`src/rtl/slc3_seq_alu.sv`:
```
// ============================================================================
// Module   : slc3_seq_alu
// Brief    : Handshake-driven SLC3 ALU with shifts, registered NZP codes and
//            an optional iterative multiply enabled by SLC3_ALU_MUL_EN.
// Revision : 1.0
// ============================================================================
`default_nettype none

module slc3_seq_alu #(
    parameter int WIDTH = 16,
    parameter int IMM_W = 5
) (
    input  logic             Clk,
    input  logic             Reset,
    input  logic             start,
    input  logic [2:0]       op,
    input  logic             imm_sel,
    input  logic [IMM_W-1:0] imm,
    input  logic [WIDTH-1:0] sr1_val,
    input  logic [WIDTH-1:0] sr2_val,
    output logic             busy,
    output logic             done,
    output logic             ill_op,
    output logic [WIDTH-1:0] result,
    output logic [2:0]       nzp
);

    localparam int         c_SH_W   = $clog2(WIDTH);
    localparam logic [2:0] c_OP_MUL = 3'b111;
    localparam logic [2:0] c_NZP_Z  = 3'b010;

    logic [WIDTH-1:0]  w_b;
    logic [c_SH_W-1:0] w_shamt;
    logic [WIDTH-1:0]  w_alu;
    logic [WIDTH-1:0]  r_result;
    logic [2:0]        r_nzp;
    logic              r_done;

    function automatic logic [2:0] f_nzp(input logic [WIDTH-1:0] v);
        if (v[WIDTH-1])    return 3'b100;
        else if (v == '0)  return 3'b010;
        else               return 3'b001;
    endfunction

    assign w_b     = imm_sel ? {{(WIDTH-IMM_W){imm[IMM_W-1]}}, imm} : sr2_val;
    assign w_shamt = w_b[c_SH_W-1:0];

    // Single-cycle datapath; MUL falls to zero here and is handled separately
    always_comb begin
        w_alu = '0;
        case (op)
            3'b000:  w_alu = sr1_val;
            3'b001:  w_alu = sr1_val & w_b;
            3'b010:  w_alu = ~sr1_val;
            3'b011:  w_alu = sr1_val + w_b;
            3'b100:  w_alu = sr1_val << w_shamt;
            3'b101:  w_alu = sr1_val >> w_shamt;
            3'b110:  w_alu = WIDTH'($signed(sr1_val) >>> w_shamt);
            default: w_alu = '0;
        endcase
    end

`ifdef SLC3_ALU_MUL_EN
    typedef enum logic [1:0] {
        S_IDLE = 2'd0,
        S_MULT = 2'd1,
        S_FIN  = 2'd2
    } state_t;

    state_t            r_state;
    state_t            w_next;
    logic [WIDTH-1:0]  r_acc;
    logic [WIDTH-1:0]  r_mcand;
    logic [WIDTH-1:0]  r_mplier;
    logic [c_SH_W-1:0] r_count;

    always_comb begin
        w_next = r_state;
        busy   = 1'b0;
        case (r_state)
            S_IDLE: if (start && op == c_OP_MUL) w_next = S_MULT;
            S_MULT: begin
                busy = 1'b1;
                if (r_count == c_SH_W'(WIDTH-1)) w_next = S_FIN;
            end
            S_FIN: begin
                busy   = 1'b1;
                w_next = S_IDLE;
            end
            default: w_next = S_IDLE;
        endcase
    end

    always_ff @(posedge Clk) begin
        if (Reset) begin
            r_state  <= S_IDLE;
            r_result <= '0;
            r_nzp    <= c_NZP_Z;
            r_done   <= 1'b0;
            r_acc    <= '0;
            r_mcand  <= '0;
            r_mplier <= '0;
            r_count  <= '0;
        end else begin
            r_state <= w_next;
            r_done  <= 1'b0;
            case (r_state)
                S_IDLE: begin
                    if (start) begin
                        if (op == c_OP_MUL) begin
                            r_acc    <= '0;
                            r_mcand  <= sr1_val;
                            r_mplier <= w_b;
                            r_count  <= '0;
                        end else begin
                            r_result <= w_alu;
                            r_nzp    <= f_nzp(w_alu);
                            r_done   <= 1'b1;
                        end
                    end
                end
                S_MULT: begin
                    if (r_mplier[0]) r_acc <= r_acc + r_mcand;
                    r_mcand  <= r_mcand << 1;
                    r_mplier <= r_mplier >> 1;
                    r_count  <= r_count + 1'b1;
                end
                S_FIN: begin
                    r_result <= r_acc;
                    r_nzp    <= f_nzp(r_acc);
                    r_done   <= 1'b1;
                end
                default: ;
            endcase
        end
    end

    assign ill_op = 1'b0;
`else
    logic r_ill_op;

    always_ff @(posedge Clk) begin
        if (Reset) begin
            r_result <= '0;
            r_nzp    <= c_NZP_Z;
            r_done   <= 1'b0;
            r_ill_op <= 1'b0;
        end else begin
            r_done   <= start;
            r_ill_op <= start && (op == c_OP_MUL);
            if (start) begin
                r_result <= w_alu;
                r_nzp    <= f_nzp(w_alu);
            end
        end
    end

    assign busy   = 1'b0;
    assign ill_op = r_ill_op;
`endif

    assign done   = r_done;
    assign result = r_result;
    assign nzp    = r_nzp;

endmodule

`default_nettype wire
```
`config.mk`:
```
export PLATFORM = ihp-sg13g2
export DESIGN_NAME = slc3_seq_alu
export DESIGN_NICKNAME = d
export VERILOG_FILES = /design/src/rtl/slc3_seq_alu.sv
export SDC_FILE = /design/constraint.sdc
export NUM_CORES = 1
export LEC_CHECK = 0
export BUFFER_PORTS_ARGS = -buffer_cell sg13g2_buf_4
export CORE_MARGIN = 25
export CORE_UTILIZATION = 40
export CTS_CLUSTER_SIZE = 4
export DETAILED_ROUTE_END_ITERATION = 8
export PLACE_DENSITY = 0.56
export REMOVE_ABC_BUFFERS = 1
export SETUP_SLACK_MARGIN = 0.15
export SYNTH_ARGS = -nofsm -noshare
export SYNTH_HDL_FRONTEND = slang
export SYNTH_SLANG_ARGS = --single-unit
```
`constraint.sdc`:
```
create_clock -name Clk -period 4.01 [get_ports Clk]
set_input_delay 0.802 -clock Clk [delete_from_list [all_inputs] [get_ports Clk]]
set_output_delay 0.802 -clock Clk [all_outputs]
set_load 0.01 [all_outputs]
```
# Yosys cells after proc, flatten, opt, wreduce, memory -nomap -nowiden
# Cells that the tools add are included.
dict set report op_classes {
  n_addsub 1
  eq_ne 7
  shift 3
  mux 4
  bitwise_logic 2
  reduce_logical 3
}
# cell n
set op_table {}
lappend op_table {{case mux 16 bit (7 select lines)} 1}
lappend op_table {{adder 16 bit} 1}
lappend op_table {{AND 16 bit} 1}
lappend op_table {{logical NOT 16 bit} 1}
lappend op_table {{two-way mux 16 bit} 1}
lappend op_table {{inverter 16 bit} 1}
lappend op_table {{<< shifter 16 x 4 -> 16 bit} 1}
lappend op_table {{right shift 16 x 4 -> 16 bit} 1}
lappend op_table {{>>> shifter 16 x 4 -> 16 bit} 1}
lappend op_table {{== test 3 bit (second input constant)} 4}
lappend op_table {{== test 3 x 2 -> 1 bit (second input constant)} 2}
lappend op_table {{== test 3 x 1 -> 1 bit (second input constant)} 1}
lappend op_table {{logical NOT 3 bit} 1}
lappend op_table {{two-way mux 3 bit} 1}
lappend op_table {{two-way mux 2 bit} 1}
lappend op_table {{logical AND 1 bit} 1}
dict set report word_totals {
  register_bits 21
  inputBits 44
  out_inout_bits 22
  wordCells 24
}

# Logic depth before layout (Yosys ltp)
# Gate-level depths: netlist of the first run.
dict set report depth {
  word_depth 6
  ltp_mapped 16
  ltp_nobuf 11
}

# Worst setup path before layout of the first run
# No wires, ideal clock.
dict set report synth_path {
  path_type {in2reg}
  startpoint {input imm_sel}
  endpoint {register r_nzp[1], in the netlist nzp[1]}
  setup_ns 0.117
  arrival_ns 2.620
  required_ns 3.893
  path_slack_ns 1.273
  cell_stages 14
  path_buffers 3
  cell_sequence {buf_8 > mux2_1 > buf_8 > a22oi_1 > and2_1 > a221oi_1 > buf_2 > o21ai_1 > mux2_1 > or4_1 > nor4_2 > nand4_1 > nor4_2 > a21o_1}
}
dict set report synth_between {
  elab_chain_cells 6
  elab_cells_between_ends 10
}
# element line
set synth_rtl {}
lappend synth_rtl {{from (decl)} 17} ;# input logic imm_sel,
lappend synth_rtl {{two-way mux 16 bit (*)} 45} ;# assign w_b = imm_sel ? {{(WIDTH-IMM_W){imm[IMM_W-1]}}, imm} : sr2_val;
lappend synth_rtl {{adder 16 bit (tied with other cells)} 55} ;# 3'b011: w_alu = sr1_val + w_b;
lappend synth_rtl {{case mux 16 bit (7 select lines) (*)} 51} ;# case (op)
lappend synth_rtl {{logical NOT 16 bit} 41} ;# else if (v == '0) return 3'b010;
lappend synth_rtl {{two-way mux 2 bit} 41}
lappend synth_rtl {{two-way mux 3 bit (*)} 40} ;# if (v[WIDTH-1]) return 3'b100;
lappend synth_rtl {{to (signal assigned)} 145} ;# r_nzp <= c_NZP_Z;
lappend synth_rtl {{to (signal assigned)} 153} ;# r_nzp <= f_nzp(w_alu);
lappend synth_rtl {{to (decl)} 36} ;# logic [2:0] r_nzp;
# Every way passes the cells marked *; elsewhere a longest branch is shown, timed or not.
# A chain may end at the register's enable or synchronous reset.

# Worst setup path after layout of the first run
dict set report layout_path {
  startpoint {input sr1_val[0]}
  endpoint {register r_nzp[1], in the netlist nzp[1]}
}
dict set report layout_between {
  elab_chain_cells 5
  elab_cells_between_ends 10
}
# element line
set layout_rtl {}
lappend layout_rtl {{from (decl)} 19} ;# input logic [WIDTH-1:0] sr1_val,
lappend layout_rtl {{adder 16 bit (tied with other cells)} 55}
lappend layout_rtl {{case mux 16 bit (7 select lines) (*)} 51}
lappend layout_rtl {{logical NOT 16 bit} 41}
lappend layout_rtl {{two-way mux 2 bit} 41}
lappend layout_rtl {{two-way mux 3 bit (*)} 40}
# Marked as above.

==> Flow_metrics.wiki, run 1 <==
{| class="wikitable"
! Metric !! Value
|-
| Dominant register cell in the synthesized netlist || sg13g2_dfrbpq_1
|-
| H-Tree Depth || 2
|-
| TritonCTS clock tree || done
|-
| Final total negative setup slack || 0 ns
|-
| Status || completed
|-
| Via count of the first global-routing pass || 5,482
|-
| RSZ-0062 raised after global routing || false
|-
| Fraction of final layout cells sized beyond drive strength 1 || 9.28%
|-
| Number of instances in the synthesized netlist || 707
|-
| Period Utilization, post-route || 81.3%
|-
| Setup violators final || 0
|-
| Count of routing violations after the opening detailed-route iteration || 457
|-
| Ratio of total power to cell area || 92.6 mW/mm^2
|-
| Path category of the worst min-delay check || register to register
|-
| Pin count of the biggest net entering global routing || 9
|-
| Number of library cell types mapped by synthesis || 35
|-
| Average size of a mapped cell || 12.2 sq um
|-
| Post-Route Skew || 0 ns
|-
| Hold-fix buffers, CTS || 0
|-
| Number of slew-limit violations in the final report || 0
|-
| Final Hold Vio Count || 0
|-
| Chip width || 197 um
|-
| Via count normalized by instance count || 7.09
|-
| Vias || 5,579
|-
| Wire length of the first global-routing pass || 38,300 um
|-
| Total congestion overflow || 0
|-
| Total I/O pin count || 66
|-
| Most frequent cells in the layout || sg13g2_buf_1 (80), sg13g2_o21ai_1 (74), sg13g2_nor2_1 (72), sg13g2_nand2_1 (66), sg13g2_buf_4 (64)
|-
| Placed Cells incl. Taps || 782
|-
| Worst Max-Slew Pin Slew || 0.451 ns
|-
| Root buffer selected by CTS || sg13g2_buf_8
|-
| Count of input and output buffers || 64
|-
| Number of well taps || 0
|-
| Most common cell after layout, fill and taps aside || sg13g2_buf_1
|-
| Die ar. || 0.0387 sq mm
|-
| Number of buffers created by CTS || 5
|-
| Number of max-fanout violations in the final report || 0
|-
| Static Leak || 750 nW
|-
| Total core area || 0.0210 sq mm
|-
| Antenna violations before repair || 0
|-
| Critical path type || input port to register
|-
| Total routing usage reported by global routing || 8.50%
|-
| Routed len/inst || 32.1 um
|-
| Number of detailed-routing iterations run before antenna repair || 5
|-
| VDD IR-drop max || 1040 uV
|-
| Max Root-Sink Buffers || 2
|-
| Sequential area share after synthesis || 11.4%
|-
| Capturing element type of the critical path || register
|-
| Netlist area before placement || 0.00862 sq mm
|-
| Required @ worst endpoint || 4.03 ns
|-
| Layout-stage area growth over the synthesis result || 10.2%
|-
| Routability-driven placement congestion ratio || 0.580
|-
| Net count reported at finish || 833
|-
| Diodes inserted || 0
|-
| Clock Sink Count || 20
|-
| Highest fanout seen on the critical path || 8
|-
| Post-CTS Resized || 0
|-
| Die extent in y || 197 um
|-
| Effective utilization at floorplan || 41.1%
|-
| Number of max-cap violations || 0
|-
| DP HPWL || 21,700 um
|-
| Insertion delay to the later sink of the worst-skew pair || 0.14 ns
|-
| Fillers || 1,363
|-
| Warnings, synthesis || 1
|-
| Shortest period the worst path allows || 3.26 ns
|-
| Critical Path Source Type || input port
|-
| Standard-cell rows || 38
|-
| CP Data Arrival Time || 3.28 ns
|-
| Total length of routed wires || 25,300 um
|-
| Number of synthesized register bits || 20
|-
| Count of buffers added by post-CTS timing repair for setup || 0
|-
| Clk pin slew, worst setup/hold paths || 0.03 ns
|-
| Max-slew headroom at the worst pin || 82.0%
|-
| Peak clock frequency supported by timing || 307 MHz
|-
| DRC errors left || 0
|-
| Post-route ant nets || 0
|-
| Final standard cell utilization of the core || 45.3%
|-
| Number of standard cells in the final layout excluding fillers || 787
|}
==> synthesized netlist by cell type, types with 4 or more instances <==
cell / number / area [sq um]
sg13g2_a21o_1: 12 / 152
sg13g2_a21oi_1: 41 / 372
sg13g2_a221oi_1: 17 / 247
sg13g2_a22oi_1: 23 / 250
sg13g2_and2_1: 31 / 281
sg13g2_and3_1: 5 / 63.5
sg13g2_and4_1: 4 / 58.1
sg13g2_buf_1: 60 / 435
sg13g2_buf_2: 16 / 145
sg13g2_buf_4: 4 / 58.1
sg13g2_buf_8: 7 / 165
sg13g2_dfrbpq_1: 20 / 980
sg13g2_inv_1: 23 / 125
sg13g2_mux2_1: 42 / 762
sg13g2_mux4_1: 28 / 1070
sg13g2_nand2_1: 66 / 479
sg13g2_nand2b_1: 19 / 172
sg13g2_nand3_1: 24 / 218
sg13g2_nand3b_1: 6 / 76.2
sg13g2_nand4_1: 11 / 120
sg13g2_nor2_1: 72 / 523
sg13g2_nor2b_1: 10 / 90.7
sg13g2_nor3_1: 30 / 272
sg13g2_nor4_1: 10 / 109
sg13g2_o21ai_1: 74 / 671
sg13g2_or2_1: 15 / 136
sg13g2_or3_1: 6 / 76.2
sg13g2_or4_1: 5 / 72.6
sg13g2_xnor2_1: 18 / 261
==> sequential cells by signal, indices dropped and copies added (netlist names) <==
register  cells
done          1
ill_op        1
nzp           2
result       16
==> final timing paths <==
path | start | end | slack (ns) | cells past startpoint
max | sr1_val[0] | nzp[1]$_SDFFE_PP1P_ | 0.75 | 13
max reg2reg | nzp[1]$_SDFFE_PP1P_ | nzp[1]$_SDFFE_PP1P_ | 3.49 | 2
min | nzp[0]$_SDFFE_PP0P_ | nzp[0]$_SDFFE_PP0P_ | 0.30 | 2
min reg2reg | nzp[0]$_SDFFE_PP0P_ | nzp[0]$_SDFFE_PP0P_ | 0.30 | 2
==> metal layers <==
metal	global-route usage [%]	wire, um	vias up
Metal1	-	-	2702
Metal2	20.5	11900	2652
Metal3	14.0	11800	217
Metal4	0.171	1550	8
Metal5	0	43	-
==> critical path, stage by stage <==
cell and delay, ns:
sg13g2_buf_4 0.07, sg13g2_buf_1 0.16, sg13g2_a22oi_1 0.09, sg13g2_nor2_1 0.22, sg13g2_o21ai_1 0.17, sg13g2_a221oi_1 0.42, sg13g2_o21ai_1 0.24, sg13g2_mux2_1 0.21
sg13g2_or4_1 0.26, sg13g2_nor4_2 0.15, sg13g2_nand4_1 0.17, sg13g2_nor4_2 0.19, sg13g2_a21o_1 0.13
==> layout make-up <==
type	instances	area (sq um)	share of cell area (%)
multi-input combinational	573	6600	69.5
timing repair buffer	145	1520	16.0
sequential	20	980	10.3
tie	21	152	1.60
inverter	23	125	1.32
clock buffer	5	118	1.24
==> report_power, final <==
group          internal, mW  switching [mW]
sequential            0.288         0.00542
combinational         0.199           0.244
clock                0.0917          0.0508
==> cells by family (layout without fill, tap and decap cells) <==
family	after synthesis	in the layout	synth area share (%)
AND/OR/NAND/NOR	317	317	32.6
buffers and inverters	112	173	11.8
flip-flops	20	20	11.4
AO/OA/AOI/OAI	167	167	19.6
XOR/XNOR	19	19	3.20
other	2	21	0.168
multiplexers	70	70	21.2
==> per-stage QoR <==
stage	setup WS, ns	hold WS [ns]	instance area (sq um)	power [mW]
5_1_grt	0.544	0.314	9500	0.928
6_report	0.749	0.296	9500	0.880
2_1_floorplan	0.521	0.298	7860	0.571
3_5_place_dp	0.604	0.289	9380	0.733
4_1_cts	0.748	0.298	9500	0.878
3_3_place_gp	0.637	0.297	9380	0.731
(Power assumes the default switching activity.)
==> run 2: changes to the inputs <==
- ABC_AREA: not set -> 1
- PLACE_DENSITY: 0.56 -> 0.58
- clock period: 4.01 -> 3 ns (I/O delays scaled with it)
==> run 2 against run 1 <==
Effect of this change: synthesized cell count shrank 9.1%; core utilization up 5.0 points; die area down 21%; sequential share of layout area is 2.6 points higher; combinational power is 3% lower; first-iteration DRC count shrank 3.5%; synthesized area shrank 28%; register-to-register slack lost 0.96 ns; clock power is 17% lower; largest power group unchanged; cell area down 20%; power rose by 7.0%; largest cell class unchanged; non-clock buffer count decreased by 23.
==> Flow_metrics.wiki, run 2 <==
{| class="wikitable"
! Metric !! Value
|-
| Path category of the worst min-delay check || register to register (unchanged)
|-
| Flip-flop count of the largest register, all copies and words added || 16 (unchanged)
|-
| Total core area || 0.0150 sq mm (was 0.0210 sq mm)
|-
| Total length of routed wires || 19,100 um (was 25,300 um)
|-
| Dominant register cell in the synthesized netlist || sg13g2_dfrbpq_1 (unchanged)
|-
| Fillers || 992 (was 1,363)
|-
| Post-Route Skew || 0 ns (unchanged)
|-
| Leading post-synthesis cells by cell area || sg13g2_nand2_1 (17%), sg13g2_dfrbpq_1 (16%), sg13g2_a21oi_1 (11%) (was sg13g2_mux4_1 (12%), sg13g2_dfrbpq_1 (11%), sg13g2_mux2_1 (8.8%))
|-
| Clk pin slew, worst setup/hold paths || 0.04 ns (was 0.03 ns)
|-
| DRC errors left || 0 (unchanged)
|-
| Worst Max-Slew Pin Slew || 0.329 ns (was 0.451 ns)
|-
| Commonest cells in the synthesized netlist || sg13g2_nand2_1 (142), sg13g2_nor2_1 (76), sg13g2_a21oi_1 (73) (was sg13g2_o21ai_1 (74), sg13g2_nor2_1 (72), sg13g2_nand2_1 (66))
|-
| Chip width || 175 um (was 197 um)
|-
| Die ar. || 0.0306 sq mm (was 0.0387 sq mm)
|-
| Pin count of the biggest net entering global routing || 9 (unchanged)
|-
| Kind of cell adding the most delay to the critical path || simple AND/OR/NAND/NOR gates (was compound AO/OA/AOI/OAI gates)
|-
| Minimum hold slack || 0.318 ns (was 0.296 ns)
|-
| Status || completed (unchanged)
|-
| Static Leak || 490 nW (was 750 nW)
|-
| Largest area contributor in the netlist || sg13g2_nand2_1 (was sg13g2_mux4_1)
|-
| Number of well taps || 0 (unchanged)
|-
| Setup slack of the most critical reg-to-reg path || 2.53 ns (was 3.49 ns)
|-
| Effective utilization at floorplan || 41.5% (was 41.1%)
|-
| Via count normalized by instance count || 6.08 (was 7.09)
|-
| Layout-stage area growth over the synthesis result || 21.4% (was 10.2%)
|-
| Peak clock frequency supported by timing || 383 MHz
|-
| Shortest period the worst path allows || 2.61 ns
|-
| Total I/O pin count || 66 (unchanged)
|-
| Number of detailed-routing iterations run before antenna repair || 4 (was 5)
|-
| Most used cell, CP || sg13g2_nand2_1
|-
| Number of instances in the synthesized netlist || 643 (was 707)
|-
| Netlist area before placement || 0.00624 sq mm (was 0.00862 sq mm)
|-
| Routability-driven placement congestion ratio || 0.568 (was 0.580)
|-
| H-Tree Depth || 2 (unchanged)
|-
| Post-route ant nets || 0 (unchanged)
|-
| TritonCTS clock tree || done (unchanged)
|-
| Capturing element type of the critical path || register (unchanged)
|-
| Antenna violations before repair || 0 (unchanged)
|-
| Root buffer selected by CTS || sg13g2_buf_4 (was sg13g2_buf_8)
|-
| Max-slew headroom at the worst pin || 86.9% (was 82.0%)
|-
| Count of routing violations after the opening detailed-route iteration || 441 (was 457)
|-
| Area occupied by registers || 980 sq um (unchanged)
|-
| Number of library cell types mapped by synthesis || 35 (unchanged)
|-
| Highest fanout seen on the critical path || 8 (unchanged)
|-
| Total routing usage reported by global routing || 8.01% (was 8.50%)
|-
| Number of slew-limit violations in the final report || 0 (unchanged)
|-
| Metal3 wire length || 8340 um (was 11,800 um)
|-
| Diodes inserted || 0 (unchanged)
|-
| Clock Sink Count || 20 (unchanged)
|-
| Sequential area share after synthesis || 15.7% (was 11.4%)
|-
| Cell with the largest stage delay on the worst path || sg13g2_nor2_2 (was sg13g2_a221oi_1)
|-
| Period Utilization, post-route || 87.1%
|-
| Number of buffers created by CTS || 5 (unchanged)
|-
| Post-synth top area share || 16.5% (was 12.4%)
|-
| Total power || 0.941 mW (was 0.880 mW)
|-
| Average size of a mapped cell || 9.70 sq um (was 12.2 sq um)
|-
| VDD IR-drop max || 5610 uV (was 1040 uV)
|-
| Standard-cell rows || 32 (was 38)
|-
| Warnings, synthesis || 1 (unchanged)
|-
| Critical path's largest stage delay || 0.20 ns (was 0.42 ns)
|-
| Total congestion overflow || 0 (unchanged)
|-
| CP Data Arrival Time || 2.69 ns (was 3.28 ns)
|-
| Most common cell after layout, fill and taps aside || sg13g2_nand2_1 (was sg13g2_buf_1)
|-
| Insertion delay to the later sink of the worst-skew pair || 0.19 ns (was 0.14 ns)
|-
| Worst path bufs/invs || 2 (unchanged)
|-
| Final Hold Vio Count || 0 (unchanged)
|-
| Number of max-cap violations || 0 (unchanged)
|-
| Critical Path Source Type || input port (unchanged)
|-
| Critical path type || input port to register (unchanged)
|-
| Ratio of total power to cell area || 124 mW/mm^2 (was 92.6 mW/mm^2)
|-
| DP HPWL || 16,500 um (was 21,700 um)
|-
| Required @ worst endpoint || 3.07 ns (was 4.03 ns)
|-
| Library cell with the highest instance count after synthesis || sg13g2_nand2_1 (was sg13g2_o21ai_1)
|-
| Via count of the first global-routing pass || 4,432 (was 5,482)
|-
| Setup violators final || 0 (unchanged)
|-
| Fraction of final layout cells sized beyond drive strength 1 || 14.8% (was 9.28%)
|-
| Count of input and output buffers || 64 (unchanged)
|-
| Die extent in y || 175 um (was 197 um)
|-
| Wire length of the first global-routing pass || 28,600 um (was 38,300 um)
|-
| Total area of multi-input combinational cells || 0.00451 sq mm (was 0.00660 sq mm)
|-
| Metal4 layer wire length in the routed design || 966 um (was 1550 um)
|-
| Net count reported at finish || 801 (was 833)
|-
| Number of synthesized register bits || 20 (unchanged)
|-
| Metal2 Routed Length || 9690 um (was 11,900 um)
|-
| Routed len/inst || 25.2 um (was 32.1 um)
|-
| RSZ-0062 raised after global routing || false (unchanged)
|-
| Number of max-fanout violations in the final report || 0 (unchanged)
|-
| Max Root-Sink Buffers || 2 (unchanged)
|-
| Vias || 4,591 (was 5,579)
|-
| Final total negative setup slack || 0 ns (unchanged)
|-
| Most frequent cells in the layout || sg13g2_nand2_1 (142), sg13g2_nor2_1 (76), sg13g2_a21oi_1 (72), sg13g2_inv_1 (71), sg13g2_buf_4 (71) (was sg13g2_buf_1 (80), sg13g2_o21ai_1 (74), sg13g2_nor2_1 (72), sg13g2_nand2_1 (66), sg13g2_buf_4 (64))
|}
[run 2: report_power, final]
group | internal (mW) | switching (mW) | total [mW]
Combinational | 0.174 | 0.257 | 0.432
Sequential | 0.383 | 0.00771 | 0.391
Clock | 0.0612 | 0.0573 | 0.119
Total | 0.619 | 0.322 | 0.941
[run 2: cell type report]
cell class              count  share of cell area, %
clock buffers               5                  0.958
tie cells                  21                   2.01
inverters                  75                   5.73
repair buffers            122                   18.9
flip-flops and latches     20                   12.9
multi-input cells         512                   59.5
[run 2: worst register-to-register path, stage delays in order, from the launching register on]
cell and delay, ns:
sg13g2_dfrbpq_1 0.20, sg13g2_o21ai_1 0.06, sg13g2_a21oi_1 0.08
[run 2: worst paths after layout]
path | start | cells past startpoint | to
min | nzp[0]$_SDFFE_PP0P_ | 2 | nzp[0]$_SDFFE_PP0P_
max | imm_sel | 25 | nzp[0]$_SDFFE_PP0P_
min reg2reg | nzp[0]$_SDFFE_PP0P_ | 2 | nzp[0]$_SDFFE_PP0P_
max reg2reg | result[12]$_SDFFE_PP0P_ | 2 | result[12]$_SDFFE_PP0P_
[run 2: logic make-up (layout without fill, tap and decap cells)]
group           count (synthesis)  count (layout)  synth area share (%)
simple gates                  340             340                  44.1
compound gates                167             167                  26.2
buf+inv                       109             202                  12.3
flops                          20              20                  15.7
mux                             4               4                  1.16
other cells                     2              21                 0.233
xor+xnor                        1               1                 0.233
[run 2: repair_timing]
item | 4_1_cts | 5_1_grt
setup buffers | 0 | 10
hold buffers | 0 | 0
gates resized for setup | 0 | 13
setup endpoints to repair | 0 | 2
[run 2: stage by stage]
step	cell area (sq um)	setup WS, ns	util [%]	cells
finish	7570	0.387	50.4	755
detailed placement	7370	0.127	49.0	740
floorplan	6040	0.329	-	628
global route	7570	0.141	50.4	755
CTS	7440	0.323	49.5	745
global placement	7370	0.117	49.0	740
[run 2: per-layer routing]
layer	track usage (%)	share of wire, %	vias to the layer above
Metal5	0	0.24	-
Metal4	0	5.1	6
Metal3	12.7	44	176
Metal2	20.1	51	2072
Metal1	-	-	2337
